## config.mk

```make
export PLATFORM = asap7
export DESIGN_NAME = sum_msg_formatter
export DESIGN_NICKNAME = d
export VERILOG_FILES = /design/src/rtl/sumlatch_pkg.sv /design/src/rtl/bin2dec2.sv /design/src/rtl/sum_msg_formatter.sv
export SDC_FILE = /design/constraint.sdc
export NUM_CORES = 1
export LEC_CHECK = 0
export ABC_AREA = 1
export BUFFER_PORTS_ARGS = -buffer_cell BUFx2_ASAP7_75t_R
export CAP_MARGIN = 20
export CORE_ASPECT_RATIO = 0.7
export CORE_MARGIN = 1
export CORE_UTILIZATION = 48
export CORNER = TC
export CTS_CLUSTER_DIAMETER = 30
export DETAILED_ROUTE_END_ITERATION = 7
export PLACE_DENSITY = 0.8
export SYNTH_ARGS = -nofsm -noshare
export SYNTH_HDL_FRONTEND = slang
export SYNTH_SLANG_ARGS = --single-unit
```

## constraint.sdc

```tcl
# times in ps, capacitances in fF
create_clock -name clk -period 470 [get_ports clk]
set_input_delay 23.5 -clock clk [delete_from_list [all_inputs] [get_ports clk]]
set_output_delay 23.5 -clock clk [all_outputs]
set_load 10 [all_outputs]
```

## src/rtl/sumlatch_pkg.sv

```systemverilog
// sumlatch_pkg: shared states and ASCII constants for the sum message formatter.
package sumlatch_pkg;
  typedef enum logic [1:0] {IDLE, SEND, DONE} state_t;
  localparam logic [7:0] ASCII_0  = 8'h30;
  localparam logic [7:0] ASCII_EQ = 8'h3D;
  localparam logic [7:0] ASCII_CR = 8'h0D;
  localparam logic [7:0] ASCII_LF = 8'h0A;
  localparam int MSG_LEN_CRLF   = 10;
  localparam int MSG_LEN_NOCRLF = 8;
endpackage

```

## src/rtl/bin2dec2.sv

```systemverilog
// bin2dec2: splits a 0..31 value into tens and ones decimal digits.
module bin2dec2 (
  input  logic [4:0] v,
  output logic [3:0] tens,
  output logic [3:0] ones
);
  logic [4:0] base;
  always_comb begin
    base = v >= 5'd30 ? 5'd30 : v >= 5'd20 ? 5'd20 : v >= 5'd10 ? 5'd10 : 5'd0;
    tens = v >= 5'd30 ? 4'd3 : v >= 5'd20 ? 4'd2 : v >= 5'd10 ? 4'd1 : 4'd0;
    ones = 4'(v - base);
  end
endmodule

```

## src/rtl/sum_msg_formatter.sv

```systemverilog
// sum_msg_formatter: snapshots A, B and sum on a start edge and streams "AA+BB=SS\r\n" over valid/ready.
module sum_msg_formatter
  import sumlatch_pkg::*;
#(
  parameter bit          SEND_CRLF = 1'b1,
  parameter logic [7:0]  OP_CHAR   = 8'h2B
) (
  input  logic       clk,
  input  logic       reset,
  input  logic       start,
  input  logic [3:0] operand_a,
  input  logic [3:0] operand_b,
  input  logic [4:0] sum_in,
  output logic [7:0] tx_data,
  output logic       tx_valid,
  input  logic       tx_ready,
  output logic       busy,
  output logic       done
);
  localparam logic [3:0] LAST = 4'(SEND_CRLF ? MSG_LEN_CRLF - 1 : MSG_LEN_NOCRLF - 1);
  state_t     state_q, state_d;
  logic [3:0] idx_q, idx_d;
  logic [3:0] a_q, a_d, b_q, b_d;
  logic [4:0] s_q, s_d;
  logic       start_q, rise;
  logic [3:0] a_t, a_o, b_t, b_o, s_t, s_o;
  logic [7:0] msg [10];
  bin2dec2 u_dec_a (.v({1'b0, a_q}), .tens(a_t), .ones(a_o));
  bin2dec2 u_dec_b (.v({1'b0, b_q}), .tens(b_t), .ones(b_o));
  bin2dec2 u_dec_s (.v(s_q),         .tens(s_t), .ones(s_o));
  assign rise = start & ~start_q;
  always_comb begin
    msg[0] = ASCII_0 + 8'(a_t);
    msg[1] = ASCII_0 + 8'(a_o);
    msg[2] = OP_CHAR;
    msg[3] = ASCII_0 + 8'(b_t);
    msg[4] = ASCII_0 + 8'(b_o);
    msg[5] = ASCII_EQ;
    msg[6] = ASCII_0 + 8'(s_t);
    msg[7] = ASCII_0 + 8'(s_o);
    msg[8] = ASCII_CR;
    msg[9] = ASCII_LF;
  end
  // Outputs decode straight from state, so tx_data cannot move until the index advances on accept.
  always_comb begin
    tx_valid = state_q == SEND;
    tx_data  = state_q == SEND ? msg[idx_q] : 8'h00;
    busy     = state_q != IDLE;
    done     = state_q == DONE;
  end
  always_comb begin
    state_d = state_q;
    idx_d   = idx_q;
    a_d     = a_q;
    b_d     = b_q;
    s_d     = s_q;
    case (state_q)
      IDLE: if (rise) begin
        a_d     = operand_a;
        b_d     = operand_b;
        s_d     = sum_in;
        idx_d   = 4'd0;
        state_d = SEND;
      end
      SEND: if (tx_ready) begin
        state_d = idx_q == LAST ? DONE : SEND;
        idx_d   = idx_q == LAST ? idx_q : idx_q + 4'd1;
      end
      DONE:    state_d = IDLE;
      default: state_d = IDLE;
    endcase
  end
  always_ff @(posedge clk) begin
    if (reset) begin
      state_q <= IDLE;
      idx_q   <= 4'd0;
      a_q     <= 4'd0;
      b_q     <= 4'd0;
      s_q     <= 5'd0;
      start_q <= 1'b1;
    end else begin
      state_q <= state_d;
      idx_q   <= idx_d;
      a_q     <= a_d;
      b_q     <= b_d;
      s_q     <= s_d;
      start_q <= start;
    end
  end
endmodule
```

==> results of run 1 <==
==> worst paths after layout <==
path                                           endpoint  slack (ps)  cells past startpoint
worst max register to register    idx_q[0]$_SDFFE_PP0P_         181                      6
worst min register to register      a_q[0]$_SDFFE_PP0P_          78                      2
worst min-delay path            state_q[0]$_SDFFE_PP0P_         0.4                      3
worst max-delay path                         tx_data[1]         112                      9
==> through the flow <==
step           utilization [%]  cell area, um^2
6_report                  57.7             22.9
5_1_grt                   57.7             22.9
4_1_cts                   57.7             22.9
3_5_place_dp              56.5             22.4
3_3_place_gp              56.5             22.4
2_1_floorplan                -             20.3
==> cells by family after synthesis <==
group | Yosys count | synth area share, %
AND/OR/NAND/NOR | 55 | 26.9
flip-flops | 20 | 28.7
other | 1 | 0.216
AO/OA/AOI/OAI | 58 | 31.3
buffers and inverters | 39 | 11.3
XOR/XNOR | 2 | 1.65
==> tightest hold or removal path, stage by stage <==
cell     delay, ps
BUFx2           13
OR3x1           20
AOI21x1         12
==> flip-flops by register name, summed over array words and instances, names as in the netlist <==
register / count
start_q: 1
b_q: 4
s_q: 5
idx_q: 4
state_q: 2
a_q: 4
==> layout make-up <==
cell class	instances	share of cell area, %
Multi-Input combinational cell	115	53.0
Sequential cell	20	25.5
Timing Repair Buffer	28	8.92
Inverter	28	6.05
Tap cell	38	4.84
Clock buffer	3	0.956
Tie cell	2	0.382
Clock inverter	1	0.319
==> cell usage in the layout, fill, tap and decap left out <==
cell	netlist	routed
AO21x1	10	10
OR3x1	17	17
AND2x2	3	3
BUFx2	8	31
AND3x4	2	2
OAI21x1	12	12
TIELOx1	1	2
INVx1	22	22
OR2x2	1	1
NOR2x2	1	1
AND3x1	5	5
INVx2	2	2
INVx4	1	1
NAND2x1	10	10
NOR2x1	10	10
OA22x2	1	1
OA21x2	11	11
OA211x2	15	15
XOR2x2	1	1
AND5x1	1	1
XOR2x1	1	1
INVx3	3	4
AND4x1	2	2
NOR3x2	1	1
OR4x1	1	1
NAND3x1	1	1
DFFHQNx1	20	20
AOI21x1	9	9
==> what timing repair did <==
action | CTS | global route
hold endpoints to repair | 3 | 0
resized for setup | 0 | 0
hold buffers | 3 | 0
==> power breakdown <==
part           switching, mW  internal [mW]
combinational         0.0223         0.0146
sequential           0.00384         0.0536
clock                 0.0169        0.00753
==> routing by layer <==
| metal | share of wire [%] | wire length, um | vias to the layer above | GRT usage, % |
|---|---|---|---|---|
| M1 | - | - | 632 | - |
| M2 | 40 | 153 | 817 | 15.3 |
| M3 | 43 | 166 | 100 | 12.1 |
| M4 | 12 | 45 | 19 | 3.18 |
| M5 | 4.2 | 16 | 0 | 2.08 |
| M6 | 0 | 0 | 0 | 0 |
| M7 | 0 | 0 | - | 0 |
==> results.py, run 1 <==
metrics = {
    "run_status": {
        "status": "complete, no violations",
    },
    "timing": {
        "worst_pin_slew_ps": 124,
        "setup_violations": 0,
        "hold-worst-slack_ps": 0.384,
        "finalSetupTns_ps": 0,
        "period_needed_ps": 358,
        "rsz0062_at_grt": "no",
        "final-hold-violation-count": 0,
        "max_freq_mhz": 2790,
        "period_share_pct": 76.2,
        "slew_headroom_pct": 61.2,
        "fin_ws_ps": 112,
        "finalMaxSlewViolations": 0,
        "skew_ps": 3.97,
    },
    "yosys": {
        "ys_seq_area_share_pct": 28.7,
        "syn-cell-area_um2": 20.3,
        "synth_ff_type": "DFFHQNx1",
        "synth_top_area_share_pct": 28.7,
        "synth_top_cell_by_area": "DFFHQNx1",
        "synth_commonest_cells": "INVx1, DFFHQNx1, OR3x1, OA211x2, OAI21x1",
        "synthTopCellsByArea": "DFFHQNx1, OA211x2, OR3x1, OAI21x1, OA21x2",
        "synthArstFlopShare_pct": 0,
        "yosysMostFrequentCell": "INVx1",
        "yosysWarnings": 1,
        "syn_area_per_cell_um2": 0.116,
        "synth_cells": 175,
        "ys_types": 30,
        "synth_seq_cells": 20,
    },
    "global_route": {
        "first_global_vias": 1541,
        "grt_pass1_wl_um": 654,
        "grt_overflow": 0,
        "track_usage_pct": 6.67,
        "grt_max_degree": 18,
    },
    "placed_design": {
        "place.gp.congestion": 0.542,
        "dp_slack_ps": 173,
        "port-buffer-count": 25,
        "dp.cells": 228,
        "dpl.hpwl_um": 316,
    },
    "clock_tree": {
        "cts_setup_buffers": 0,
        "clk_pin_slew_ps": 38,
        "clk_latency_ps": 48,
        "htreeDepth": 1,
        "cts_tree": "built",
        "clk_path_buf_depth": 2,
        "cts-root-buf": "BUFx2",
        "cts_made_buffers": 3,
        "clock_sinks": 20,
    },
    "setup_path": {
        "crit_path_max_fanout": 8,
        "crit_start": "idx_q[1]$_SDFFE_PP0P_",
        "cpMaxStageDelayCell": "DFFHQNx1",
        "r2r_start": "state_q[1]$_SDFFE_PP0P_",
        "path_common_cell": "AOI21x1",
        "path_buf_inv": 3,
        "worstSetupEndpointType": "output pin",
        "worstSetupStartpointType": "flip-flop",
        "required_ps": 447,
        "crit_arrival_ps": 335,
        "critPathKind": "reg -> out",
        "max_stage_delay_ps": 94,
        "path_cells": "INVx3, NOR2x1, INVx1, OA21x2, NAND2x1, AOI21x1, OAI21x1, AOI21x1, BUFx2",
        "worst_path_dominant_cell_family": "flip-flops",
    },
    "drt": {
        "via_per_inst": 6.67,
        "via_count": 1568,
        "wirelength_um": 383,
        "drtPass1Iterations": 2,
        "ant_nets": 0,
        "drtIter0Drc": 30,
        "drt_drc_violations_left": 0,
        "wl_per_cell_um": 1.63,
    },
    "final_layout": {
        "drive_gt1_share_pct": 37.6,
        "area.sequential_um2": 5.83,
        "multi_input_area_um2": 12.1,
        "final_nets": 215,
        "antennaDiodeCount": 0,
        "fin_cells": 235,
        "area_delta_synth_final_pct": 12.7,
        "fill_cells": 219,
    },
    "die": {
        "rows": 19,
        "io_pins": 28,
        "die_h_um": 7.44,
        "core_area_um2": 39.6,
        "initial_utilization_pct": 51.2,
        "die-area_um2": 72.7,
        "die_x_um": 9.77,
    },
    "power": {
        "pwr_density_cell_nw_per_um2": 5200,
        "finalPower_mw": 0.119,
        "ir_worst_vdd_mv": 1.50,
        "leakagePower_nw": 21.1,
    },
    "min_path": {
        "holdCritPathClass": "in -> reg",
        "hold_start": "tx_ready",
    },
    "job": {
        "max-cap-violations": 0,
    },
}
(Power assumes the default switching activity.)
==> run 2: changes to the inputs <==
PLACE_DENSITY = 0.83   (was 0.8)
clock period = 320 ps   (was 470 ps; I/O delays follow)
==> results.py, run 2 (synthesized netlist as in run 1, its figures left out) <==
metrics = {
    "drt": {
        "ant_nets": 0,
        "via_count": 1631,
        "drtPass1Iterations": 3,
        "wirelength_um": 382,
        "drt_drc_violations_left": 0,
        "via_per_inst": 6.55,
        "drtIter0Drc": 26,
        "wl_per_cell_um": 1.53,
    },
    "final_layout": {
        "fin_cells": 249,
        "final_nets": 229,
        "fill_cells": 226,
        "area_delta_synth_final_pct": 21.3,
        "mostFrequentLayoutCells": "BUFx2, INVx1, DFFHQNx1",
        "drive_gt1_share_pct": 44.1,
        "area.sequential_um2": 5.86,
        "final_common_cell": "BUFx2",
        "antennaDiodeCount": 0,
        "top_register": "s_q",
        "fin_util_pct": 62.1,
        "finalInstanceArea_um2": 24.6,
        "largest_reg_flops": 5,
        "multi_input_area_um2": 12.2,
    },
    "global_route": {
        "grt_max_degree": 18,
        "track_usage_pct": 6.62,
        "grt_overflow": 0,
        "grt_pass1_wl_um": 642,
        "first_global_vias": 1514,
    },
    "timing": {
        "fin_ws_ps": 6.16,
        "rsz0062_at_grt": "yes",
        "finalSetupTns_ps": 0,
        "worst_pin_slew_ps": 105,
        "slew_headroom_pct": 67.2,
        "period_share_pct": 98.1,
        "skew_ps": 4.10,
        "max_freq_mhz": 3190,
        "finalMaxSlewViolations": 0,
        "final-hold-violation-count": 0,
        "period_needed_ps": 314,
        "hold-worst-slack_ps": 4.36,
        "setup_violations": 0,
    },
    "clock_tree": {
        "cts_tree": "built",
        "htreeDepth": 1,
        "clk_latency_ps": 48,
        "cts_made_buffers": 3,
        "clock_sinks": 20,
        "cts-root-buf": "BUFx2",
        "clk_pin_slew_ps": 37,
        "clk_path_buf_depth": 2,
    },
    "die": {
        "initial_utilization_pct": 51.2,
        "io_pins": 28,
        "die_x_um": 9.77,
        "rows": 19,
        "die-area_um2": 72.7,
        "core_area_um2": 39.6,
        "die_h_um": 7.44,
    },
    "setup_path": {
        "crit_arrival_ps": 298,
        "critPathKind": "reg -> out",
        "required_ps": 304,
        "crit_path_max_fanout": 3,
        "worstSetupEndpointType": "output pin",
        "worstSetupStartpointType": "flip-flop",
    },
    "min_path": {
        "holdCritPathClass": "in -> reg",
    },
    "placed_design": {
        "dp.cells": 231,
        "port-buffer-count": 25,
        "placed_area_um2": 22.6,
        "place.gp.congestion": 0.514,
        "dpl.hpwl_um": 301,
        "dp_slack_ps": 33.3,
    },
    "run_status": {
        "status": "complete, no violations",
    },
    "power": {
        "leakagePower_nw": 25.0,
        "finalPower_mw": 0.181,
        "pwr_density_cell_nw_per_um2": 7360,
        "ir_worst_vdd_mv": 2.81,
    },
    "job": {
        "max-cap-violations": 0,
    },
}
run 2: what timing repair did:
item,4_1_cts,5_1_grt
setup endpoints to repair,3,4
hold buffers,4,0
pin swaps,0,2
hold endpoints to repair,3,0
setup buffers,5,5
resized for setup,5,13
run 2: cell type report:
cell class | instances | share of cell area, %
multi-input combinational | 115 | 49.8
sequential | 20 | 23.8
timing repair buffer | 42 | 14.6
inverter | 28 | 5.75
tap | 38 | 4.50
clock buffer | 3 | 0.889
tie | 2 | 0.355
clock inverter | 1 | 0.296
run 2: worst paths after layout:
check | endpoint | from | depth (start not counted) | slack [ps]
worst max register to register | idx_q[0]$_SDFFE_PP0P_ | state_q[1]$_SDFFE_PP0P_ | 7 | 65
worst min-delay path | idx_q[1]$_SDFFE_PP0P_ | reset | 4 | 4
worst max-delay path | tx_data[3] | s_q[2]$_SDFFE_PP0P_ | 8 | 6
worst min register to register | s_q[0]$_SDFFE_PP0P_ | s_q[0]$_SDFFE_PP0P_ | 2 | 79
run 2: worst max-delay path, cell delays in order, from the launching register on:
cell and delay (ps):
DFFHQNx1 63, INVx1 23, NAND2x1 16, OR3x1 38
NAND2x1 26, XOR2x1 27, AOI21x1 12, OAI21x1 16
BUFx6f 26
run 2: routing by layer:
metal  GRT usage (%)  wire (um)  vias up
M1                 -          -      660
M2              16.9        166      848
M3              11.3        161      105
M4              2.58         42       18
M5              1.74         12        0
M6                 0          0        0
M7                 0          0        -
run 2: report_power, final:
part | internal [mW] | leakage (nW) | total (mW) | switching (mW)
combinational | 0.0266 | 20.2 | 0.0620 | 0.0354
clock | 0.0111 | 0.281 | 0.0354 | 0.0244
sequential | 0.0790 | 4.55 | 0.0837 | 0.00470
==> run 3: changes to the inputs <==
HOLD_SLACK_MARGIN = 12.0   (was not set)
==> results.py, run 3 (synthesized netlist as in run 1, its figures left out) <==
metrics = {
    "run_status": {
        "status": "complete, no violations",
    },
    "timing": {
        "finalMaxSlewViolations": 0,
        "rsz0062_at_grt": "yes",
        "setup_violations": 0,
        "period_needed_ps": 314,
        "finalSetupTns_ps": 0,
        "hold-worst-slack_ps": 15.7,
        "max_freq_mhz": 3180,
        "period_share_pct": 98.2,
        "slew_headroom_pct": 67.5,
        "final-hold-violation-count": 0,
        "worst_pin_slew_ps": 104,
        "skew_ps": 4.27,
    },
    "power": {
        "pwr_density_cell_nw_per_um2": 7340,
        "finalPower_mw": 0.182,
        "switchingPower_mw": 0.0648,
        "p_sw_share_pct": 35.6,
        "clkPwrFrac_pct": 19.6,
        "ir_worst_vdd_mv": 2.82,
        "intPower_mw": 0.117,
        "p_seq_share_pct": 46.1,
        "leakagePower_nw": 25.1,
        "p_comb_share_pct": 34.4,
    },
    "die": {
        "io_pins": 28,
        "die_x_um": 9.77,
        "die_h_um": 7.44,
        "rows": 19,
        "die-area_um2": 72.7,
        "initial_utilization_pct": 51.2,
        "core_area_um2": 39.6,
    },
    "setup_path": {
        "path_common_cell": "NAND2x1",
        "cpMaxStageDelayCell": "DFFHQNx1",
        "required_ps": 304,
        "worstSetupStartpointType": "flip-flop",
        "critPathKind": "reg -> out",
        "path_cells": "INVx1, NAND2x1, OR3x1, NAND2x1, XOR2x1, AOI21x1, OAI21x1, BUFx6f",
        "worstSetupEndpointType": "output pin",
        "crit_arrival_ps": 298,
        "crit_path_max_fanout": 3,
        "max_stage_delay_ps": 63,
    },
    "placed_design": {
        "placed_area_um2": 22.6,
        "place.gp.congestion": 0.514,
        "dpl.hpwl_um": 301,
        "port-buffer-count": 25,
    },
    "final_layout": {
        "area_delta_synth_final_pct": 22.0,
        "antennaDiodeCount": 0,
        "fill_cells": 224,
        "mostFrequentLayoutCells": "BUFx2, INVx1, DFFHQNx1",
        "drive_gt1_share_pct": 44.6,
        "largest_reg_flops": 5,
        "finalInstanceArea_um2": 24.8,
        "final_common_cell": "BUFx2",
        "top_register": "s_q",
        "multi_input_area_um2": 12.2,
        "final_nets": 231,
        "area.sequential_um2": 5.86,
    },
    "drt": {
        "via_per_inst": 6.51,
        "drtIter0Drc": 22,
        "via_count": 1635,
        "drt-m2-wl_um": 169,
        "dr_wl_m3_um": 162,
        "wl_per_cell_um": 1.54,
        "wirelength_um": 386,
        "wl_m4_um": 41,
        "drtPass1Iterations": 3,
        "drt_drc_violations_left": 0,
        "ant_nets": 0,
    },
    "clock_tree": {
        "clock_sinks": 20,
        "clk_pin_slew_ps": 37,
        "clk_latency_ps": 48,
        "cts_tree": "built",
        "htreeDepth": 1,
        "clk_path_buf_depth": 2,
        "cts_made_buffers": 3,
        "cts-root-buf": "BUFx2",
    },
    "job": {
        "max-cap-violations": 0,
    },
    "global_route": {
        "first_global_vias": 1520,
        "grt_pass1_wl_um": 645,
        "grt_overflow": 0,
        "grt_max_degree": 18,
        "track_usage_pct": 6.63,
    },
    "min_path": {
        "holdCritPathClass": "in -> reg",
    },
}
-- run 3: changes by cell type in the layout (fill, tap and decap cells not counted) --
cell / change
BUFx2: +2
-- run 3: power by group through the flow --
stage	combinational, mW	sequential (mW)	clock, mW
2_1_floorplan	0.0498	0.0848	0
3_3_place_gp	0.0538	0.0876	0
3_5_place_dp	0.0540	0.0877	0
4_1_cts	0.0591	0.0838	0.0358
5_1_grt	0.0650	0.0840	0.0379
6_report	0.0625	0.0837	0.0356
-- run 3: metal layers --
layer / track usage [%] / vias to the layer above / share of wire, %
M1: - / 664 / -
M2: 16.9 / 854 / 44
M3: 11.3 / 99 / 42
M4: 2.58 / 18 / 11
M5: 1.74 / 0 / 3.1
M6: 0 / 0 / 0
M7: 0 / - / 0
-- run 3: cell type report --
cell class / count / share of cell area, %
well taps: 38 / 4.48
repair buffers: 44 / 15.1
clock inverters: 1 / 0.294
tie cells: 2 / 0.353
inverters: 28 / 5.71
clock buffers: 3 / 0.883
flip-flops and latches: 20 / 23.7
multi-input cells: 115 / 49.5
-- run 3: worst paths after layout --
check / from / end / slack [ps] / depth (start not counted)
max: s_q[2]$_SDFFE_PP0P_ / tx_data[3] / 6 / 8
min: sum_in[2] / s_q[2]$_SDFFE_PP0P_ / 16 / 3
max reg2reg: state_q[1]$_SDFFE_PP0P_ / idx_q[0]$_SDFFE_PP0P_ / 64 / 7
min reg2reg: s_q[0]$_SDFFE_PP0P_ / s_q[0]$_SDFFE_PP0P_ / 79 / 2
-- run 3: metrics by stage --
step	cells	utilization, %	worst slack [ps]
global route	251	62.5	-4.95
CTS	246	60.4	0.667
detailed placement	231	57.1	33.3
finish	251	62.5	5.92
global placement	231	57.1	39.5
floorplan	176	-	61.0
-- run 3: timing repair --
item / 4_1_cts / 5_1_grt
setup buffers: 5 / 5
hold endpoints to repair: 3 / 0
gates resized for setup: 5 / 13
hold buffers: 6 / 0
setup endpoints to repair: 3 / 4
pin swaps: 0 / 2
-- run 3: worst max-delay path, delay by kind of cell (launching register included) --
kind	cells	cell delay [ps]
simple gates	3	80
flops	1	63
buf+inv	2	49
compound gates	2	29
xor+xnor	1	27
